<file path="src/rtl/fifo_1w_drain_pkg.sv">
// fifo_1w_drain_pkg: shared state encodings, empty-element fill bit and occupancy helper
package fifo_1w_drain_pkg;

    localparam logic [1:0] ST_IDLE  = 2'd0;
    localparam logic [1:0] ST_RUN   = 2'd1;
    localparam logic [1:0] ST_FLUSH = 2'd2;
    localparam logic [1:0] ST_DONE  = 2'd3;

    // Replicated to element width to form the value shown when nothing is buffered
    localparam logic EMPTY_BIT = 1'b1;

    function automatic logic [1:0] occ_after(input logic [1:0] occ, input logic push, input logic pop);
        return occ + {1'b0, push} - {1'b0, pop};
    endfunction

endpackage

</file>
<file path="src/rtl/fifo_skid2.sv">
// fifo_skid2: two-entry in-order buffer between the FIFO pop side and the downstream handshake
module fifo_skid2 import fifo_1w_drain_pkg::*; #(
    parameter int W = 8
) (
    input  logic         clk,
    input  logic         rst_n,
    input  logic         in_val,
    input  logic [W-1:0] in_data,
    output logic         out_val,
    output logic [W-1:0] out_data,
    input  logic         out_rdy,
    output logic [1:0]   occ
);

    logic [W-1:0] e0_q, e0_d, e1_q, e1_d;
    logic [1:0]   occ_q, occ_d;
    logic         take;

    assign take     = out_val & out_rdy;
    assign out_val  = occ_q != 2'd0;
    assign out_data = out_val ? e0_q : {W{EMPTY_BIT}};
    assign occ      = occ_q;

    // Shift the head out on transfer, then append the incoming element behind whatever survives
    always_comb begin
        occ_d = occ_after(occ_q, in_val, take);
        e0_d  = take ? e1_q : e0_q;
        e1_d  = e1_q;
        if (in_val) begin
            if (occ_d == 2'd1) e0_d = in_data;
            else               e1_d = in_data;
        end
    end

    // Buffer registers; reset empties the buffer and drops its contents
    always_ff @(posedge clk or negedge rst_n) begin
        if (!rst_n) begin
            occ_q <= 2'd0;
            e0_q  <= {W{EMPTY_BIT}};
            e1_q  <= {W{EMPTY_BIT}};
        end else begin
            occ_q <= occ_d;
            e0_q  <= e0_d;
            e1_q  <= e1_d;
        end
    end

endmodule

</file>
<file path="src/rtl/fifo_1w_drain.sv">
// fifo_1w_drain: drains a commanded number of elements from an FWFT FIFO into a ready/valid stream
module fifo_1w_drain import fifo_1w_drain_pkg::*; #(
    parameter int FIFO_WIDTH = 8,
    parameter int CNT_WIDTH  = 8
) (
    input  logic                  clk,
    input  logic                  rst_n,
    input  logic                  cmd_val,
    input  logic [CNT_WIDTH-1:0]  cmd_cnt,
    output logic                  cmd_rdy,
    input  logic                  abort,
    input  logic                  fifo_data_avail,
    input  logic [FIFO_WIDTH-1:0] fifo_r_data,
    output logic                  fifo_r_val,
    output logic                  out_val,
    output logic [FIFO_WIDTH-1:0] out_data,
    input  logic                  out_rdy,
    output logic                  done,
    output logic [CNT_WIDTH-1:0]  done_cnt
);

    logic [1:0]           state_q, state_d;
    logic [CNT_WIDTH-1:0] remaining_q, remaining_d, popped_q, popped_d;
    logic [1:0]           buf_occ;
    logic                 pop;

    // Pops never look at out_rdy; the buffer-space term alone provides backpressure
    assign pop        = (state_q == ST_RUN) & fifo_data_avail & (remaining_q != '0) & (buf_occ < 2'd2) & ~abort;
    assign fifo_r_val = pop;
    assign cmd_rdy    = state_q == ST_IDLE;
    assign done       = state_q == ST_DONE;
    assign done_cnt   = done ? popped_q : '0;

    fifo_skid2 #(.W(FIFO_WIDTH)) u_skid (
        .clk      (clk),
        .rst_n    (rst_n),
        .in_val   (pop),
        .in_data  (fifo_r_data),
        .out_val  (out_val),
        .out_data (out_data),
        .out_rdy  (out_rdy),
        .occ      (buf_occ)
    );

    // Burst sequencing: count pops in RUN, wait for the buffer to empty in FLUSH, pulse DONE once
    always_comb begin
        state_d     = state_q;
        remaining_d = remaining_q;
        popped_d    = popped_q;
        case (state_q)
            ST_IDLE: begin
                if (cmd_val) begin
                    remaining_d = cmd_cnt;
                    popped_d    = '0;
                    state_d     = (cmd_cnt == '0) ? ST_DONE : ST_RUN;
                end
            end
            ST_RUN: begin
                remaining_d = remaining_q - {{(CNT_WIDTH-1){1'b0}}, pop};
                popped_d    = popped_q + {{(CNT_WIDTH-1){1'b0}}, pop};
                state_d     = (abort || remaining_d == '0) ? ST_FLUSH : ST_RUN;
            end
            ST_FLUSH: state_d = (occ_after(buf_occ, 1'b0, out_val & out_rdy) == 2'd0) ? ST_DONE : ST_FLUSH;
            default:  state_d = ST_IDLE;
        endcase
    end

    // Control registers; reset abandons any burst in flight without a completion pulse
    always_ff @(posedge clk or negedge rst_n) begin
        if (!rst_n) begin
            state_q     <= ST_IDLE;
            remaining_q <= '0;
            popped_q    <= '0;
        end else begin
            state_q     <= state_d;
            remaining_q <= remaining_d;
            popped_q    <= popped_d;
        end
    end

endmodule
</file>
<file path="config.mk">
export PLATFORM = ihp-sg13g2
export DESIGN_NAME = fifo_1w_drain
export DESIGN_NICKNAME = d
export VERILOG_FILES = /design/src/rtl/fifo_1w_drain_pkg.sv /design/src/rtl/fifo_skid2.sv /design/src/rtl/fifo_1w_drain.sv
export SDC_FILE = /design/constraint.sdc
export NUM_CORES = 1
export LEC_CHECK = 0
export ABC_AREA = 0
export CAP_MARGIN = 20
export CORE_MARGIN = 24
export CORE_UTILIZATION = 40
export CTS_CLUSTER_SIZE = 8
export DETAILED_ROUTE_END_ITERATION = 8
export DONT_BUFFER_PORTS = 1
export PLACE_DENSITY_LB_ADDON = 0.05
export SLEW_MARGIN = 10
export SYNTH_ARGS = -nofsm -noshare
export SYNTH_HDL_FRONTEND = slang
export SYNTH_SLANG_ARGS = --single-unit
</file>
<file path="constraint.sdc">
create_clock -name clk -period 2.5 [get_ports clk]
set_input_delay 0.25 -clock clk [delete_from_list [all_inputs] [get_ports clk]]
set_output_delay 0.25 -clock clk [all_outputs]
set_load 0.005 [all_outputs]
</file>
# Word-level counts from Yosys, hierarchy flattened
# Index checks and enable logic that the tools add are counted.
# Widths: inputs -> output; s select.
[classes]
n_addsub = 5
n_lt_le_gt_ge = 1
n_eq_ne = 5
muxes = 14
n_bitwise = 7
reduce_logical = 10
[op_table]
columns = ["cell", "n"]
rows = [
  ["$mux 8", 7],
  ["$pmux 8 s2", 2],
  ["$logic_not 8->1", 2],
  ["$add 8x1->8", 1],
  ["$reduce_bool 8->1", 1],
  ["$sub 8x1->8", 1],
  ["$mux 2", 3],
  ["$pmux 2 s3", 1],
  ["$and 1x1->1", 5],
  ["$eq 2x1->1 const B", 2],
  ["$eq 2x2->1 const B", 2],
  ["$logic_not 2->1", 2],
  ["$reduce_and 2->1", 2],
  ["$reduce_bool 2->1", 2],
  ["$sub 2x1->2", 2],
  ["$add 2x1->2", 1],
  ["$lt 2x2->1 const B", 1],
  ["$ne 2x2->1 const B", 1],
  ["$not 1->1", 2],
  ["$logic_or 1x1->1", 1],
  ["$mux 1", 1],
]
[totals]
ff_bits = 36
out_inout_bits = 20

# Depth between registers and ports, before layout
[logic_depth]
word_depth = 10
depth_mapped = 6

# Hierarchy
# A second synthesis with hierarchy kept.
[hier_totals]
cells_unflattened = 225
hier_area_um2 = 3739.3
[by_module_without_submodules]
columns = ["module", "n_inst", "cells_per_inst", "area_each_um2", "seq_area_each_um2"]
rows = [
  ["fifo_1w_drain", 1, 148, 2120.9, 881.8],
  ["fifo_skid2", 1, 77, 1618.4, 881.8],
]

# Worst setup path before layout
# OpenSTA, ideal clock, no wires.
[synth_path]
path_kind = "input -> register"
start = "input fifo_data_avail"
end = "register u_skid.e1_q[0]"
setup_time_ns = 0.122
arrival_time_ns = 1.040
path_slack_ns = 1.339
cell_stages = 5
cell_sequence = "nor2b_1 > nand3_1 > buf_4 > nor3_2 > mux2_1"
[synth_between]
elab_chain_cells = 9
[synth_lines]
columns = ["element", "line", "text"]
rows = [
  ["from (decl)", "fifo_1w_drain.sv:12", "input logic fifo_data_avail,"],
  ["$and 1x1->1 * (4 in series)", "fifo_1w_drain.sv:28", "assign pop = (state_q == ST_RUN) & fifo_data_avail & (remaining_q != '0) & (buf_occ < 2'd2) & ~abort;"],
  ["$add 2x1->2", "fifo_1w_drain_pkg.sv:13", "return occ + {1'b0, push} - {1'b0, pop};"],
  ["$sub 2x1->2", "fifo_1w_drain_pkg.sv:13", ""],
  ["$eq 2x1->1", "fifo_skid2.sv:30", "if (occ_d == 2'd1) e0_d = in_data;"],
  ["$not 1->1 (no line)", "-", ""],
  ["$reduce_and 2->1 (no line) *", "-", ""],
  ["to (signal assigned)", "fifo_skid2.sv:40", "e1_q <= {W{EMPTY_BIT}};"],
  ["to (decl)", "fifo_skid2.sv:15", "logic [W-1:0] e0_q, e0_d, e1_q, e1_d;"],
]
# Every way passes the cells marked *; elsewhere a longest branch is shown, timed or not.
# A chain may end at the register's enable or synchronous reset.

# Worst setup path after layout
[layout_path]
start = "register state_q[0]"
end = "register u_skid.e0_q[0]"
[layout_between]
elab_chain_cells = 10
[layout_lines]
columns = ["element", "line", "text"]
rows = [
  ["from (decl)", "fifo_1w_drain.sv:22", "logic [1:0] state_q, state_d;"],
  ["from (signal assigned)", "fifo_1w_drain.sv:75", "state_q <= state_d;"],
  ["$eq 2x1->1 *", "fifo_1w_drain.sv:28", ""],
  ["$and 1x1->1 * (4 in series)", "fifo_1w_drain.sv:28", ""],
  ["$add 2x1->2", "fifo_1w_drain_pkg.sv:13", ""],
  ["$sub 2x1->2", "fifo_1w_drain_pkg.sv:13", ""],
  ["$eq 2x1->1", "fifo_skid2.sv:30", ""],
  ["$mux 8", "fifo_skid2.sv:30", ""],
  ["$mux 8 *", "fifo_skid2.sv:29", "if (in_val) begin"],
  ["to (signal assigned)", "fifo_skid2.sv:39", "e0_q <= {W{EMPTY_BIT}};"],
  ["to (decl)", "fifo_skid2.sv:15", ""],
]
# Marked as above.

==> impl_results.md <==
* WS Path Type: flip-flop to flip-flop
* #FFs+latches synth at 36
* Share of post-route cells with drive strength above 1 at 5.306%
* Crit path largest cell delay at 0.54 ns
* Initial Util at 41.46%
* CP max stage cell: nand3_1
* Max-fanout violation count at 0
* DPL Wire Length at 5681 microns
* Gpl congestion at 0.4987
* Seq/Total Area, Yosys at 46.20%
* Largest net degree at the start of global routing at 37
* CTS buffer count at 9
* Crit start category: flip-flop
* Crit Path Max Fanout at 8
* Outcome: finished, final reports clean
* RSZ-0062 raised after global routing: false
* Switch share at 25.89%
* DR DRC count at 0
* Switching power of the nets at 500.1 uW
* Core ar. at 0.009208 sq mm
* Initial antenna violation count at 0
* Avg Cell Area, Syn at 16.38 sq um
* Netlist cell types at 28
* IO Count at 42
* Number of tapcells at 0
* ANT cells at 0
* Top-area cell type share of the netlist area at 46.20%
* 1st-pass router iterations at 4
* Die outline width at 145.7 microns
* Vias at 1666
* Tot GR Track Use at 5.032%
* Register share of total power at 60.4%
* Port bufs at 0
* Yosys warns at 1
* Post-cts resize count at 0
* Routed WL at 7541 microns
* Die area at 0.02123 sq mm
* Clk slew on worst S/H paths at 0.04 ns
* Post-synth top area cell: dfrbpq_1
* Slew margin rel. at 78.15%
* Leakage Power at 0.3403 uW
* Metal3 Routed Length at 3411 microns
* Hold Crit Class: primary input to async pin
* Worst-margin pin slew at 0.5479 ns
* Final worst clock skew at 0.004839 ns
* GRT overflow at 0
* Combinational share of power at 25.3%
* Area of the mapped netlist at 0.003817 sq mm
* PwrDens at 489.9 mW/mm^2
* # hold bufs at CTS at 0
* Clock Tree Buf Depth at 2
* CTS sink count at 36
* Synthesized Nets at 255
* Clock H-tree levels at 3
* Slew Limit Fails at 0
* Crit. End Element: flip-flop
* Initial drt markers at 76
* CP Data Arrival Time at 1.76 ns
* WL Metal2 at 4034 microns
* # setup viols final at 0
* Clock latency on the worst-skew pair at 0.22 ns
* Nets at 265
* Setup TNS at 0 ns
* Max-Cap Viols at 0
* Area growth, synth to finish at 3.279%
* Worst Path Required at 2.60 ns
* Int Pwr at 1431 uW
* Maximum vdd drop at 4.350 mV
* Wire per inst at 30.78 microns
* Fin crit share at 66.20%
* Vias in the first global route at 1764
* Final hold vios at 0
* Metal4 WL at 96 microns
* Row count at 25
* Via/cell ratio at 6.800
* Root Buffer Master: buf_4
* Synthesized instance count at 233
* CP cell instances: buf_1 > nand2b_1 > nor3_1 > nand3_1 > mux2_1
* Place WS at 0.8679 ns
* Final worst slack at 0.8450 ns
* Top cells by area, synth: dfrbpq_1 46%, mux2_1 14%, and2_1 3.3%
* Tmin final at 1.655 ns
* Routed Antenna Nets at 0
* Die Span Y at 145.7 microns
* Hold_ws at 0.1234 ns
* CTS tree: built
* Clk pwr share at 14.3%
* First-pass GRT wire length at 11970 microns
* FMAX at 604.2 MHz
* Finished Core Util at 42.82%
* Post CTS Setup Buffer Count at 0
[cell families after synthesis]
kind of cell,after synthesis,synth area share (%)
mux,30,14.26
flops,36,46.20
simple gates,108,26.33
xor+xnor,1,0.3802
buf+inv,30,5.276
compound gates,28,7.554
[power groups by stage]
stage	logic, uW	clock network [uW]	registers, uW
detailed placement	487	0	1180
CTS	492	284	1170
finish	488	276	1170
floorplan	395	0	1140
global placement	481	0	1170
global route	545	308	1190
[worst max-delay path, delay by kind of cell, from the launching register on]
family                 cells  cell delay [ns]
AND/OR/NAND/NOR            3             0.96
buffers and inverters      1             0.13
multiplexers               1             0.24
flip-flops                 1             0.22
[layout by cell type, fill, tap and decap left out, types with 10 or more instances in the layout]
cell type,synthesis,final
and2_1,14,14
dfrbpq_1,36,36
inv_1,20,24
mux2_1,30,30
nand2_1,15,15
nand3_1,12,12
nor2_1,17,17
nor2b_1,10,10
o21ai_1,10,10
[sequential cells by signal, indices dropped and copies added (netlist names)]
register / count
u_skid.e1_q: 8
popped_q: 8
u_skid.occ: 2
u_skid.e0_q: 8
state_q: 2
remaining_q: 8
[synthesized netlist by cell type]
cell type and count:
nor2_1 17, buf_2 3, a21o_1 2, nor3_2 2
nand2b_1 6, dfrbpq_1 36, buf_4 2, nor2b_1 10
nor2b_2 1, nand3_1 12, nand3b_1 2, and2_1 14
a221oi_1 4, nor4_1 7, mux2_1 30, o21ai_1 10
nand2_1 15, and4_1 3, a21oi_1 9, a22oi_1 3
buf_1 5, xnor2_1 1, nor3_1 7, nand4_1 5
or2_1 4, nor4_2 1, and3_1 2, inv_1 20
[layer usage]
metal	GRT usage [%]	share of wire, %	up-vias
Metal5	0	0	-
Metal4	0.02139	1.3	0
Metal3	8.202	45	28
Metal2	12.36	53	779
Metal1	-	-	859
[stage by stage]
stage	area, sq um	total power (uW)	instances
floorplan	3818	1536	233
global placement	3790	1652	232
detailed placement	3790	1662	232
CTS	3943	1943	245
global route	3943	2039	245
finish	3943	1931	245
[worst paths after layout]
path	to	slack [ns]	cells after the start	start
setup / recovery	u_skid.e0_q[0]	0.85	5	state_q[0]
hold / removal	remaining_q[7]	0.12	0	rst_n
setup reg to reg	u_skid.e0_q[0]	0.85	5	state_q[0]
hold reg to reg	u_skid.e1_q[6]	0.32	1	u_skid.e1_q[6]
max in group asynchronous	u_skid.e0_q[1]	2.34	0	rst_n
min in group clk	remaining_q[4]	0.17	2	cmd_cnt[4]
[cell type report]
type | count | area (sq um)
Clock buffer | 9 | 130.6
Clock inverter | 4 | 21.77
Fill cell | 577 | 5265
Sequential cell | 36 | 1764
Multi-Input combinational cell | 167 | 1853
Timing Repair Buffer | 9 | 65.32
Inverter | 20 | 108.9
No activity file was read; power rests on OpenSTA's default activity.
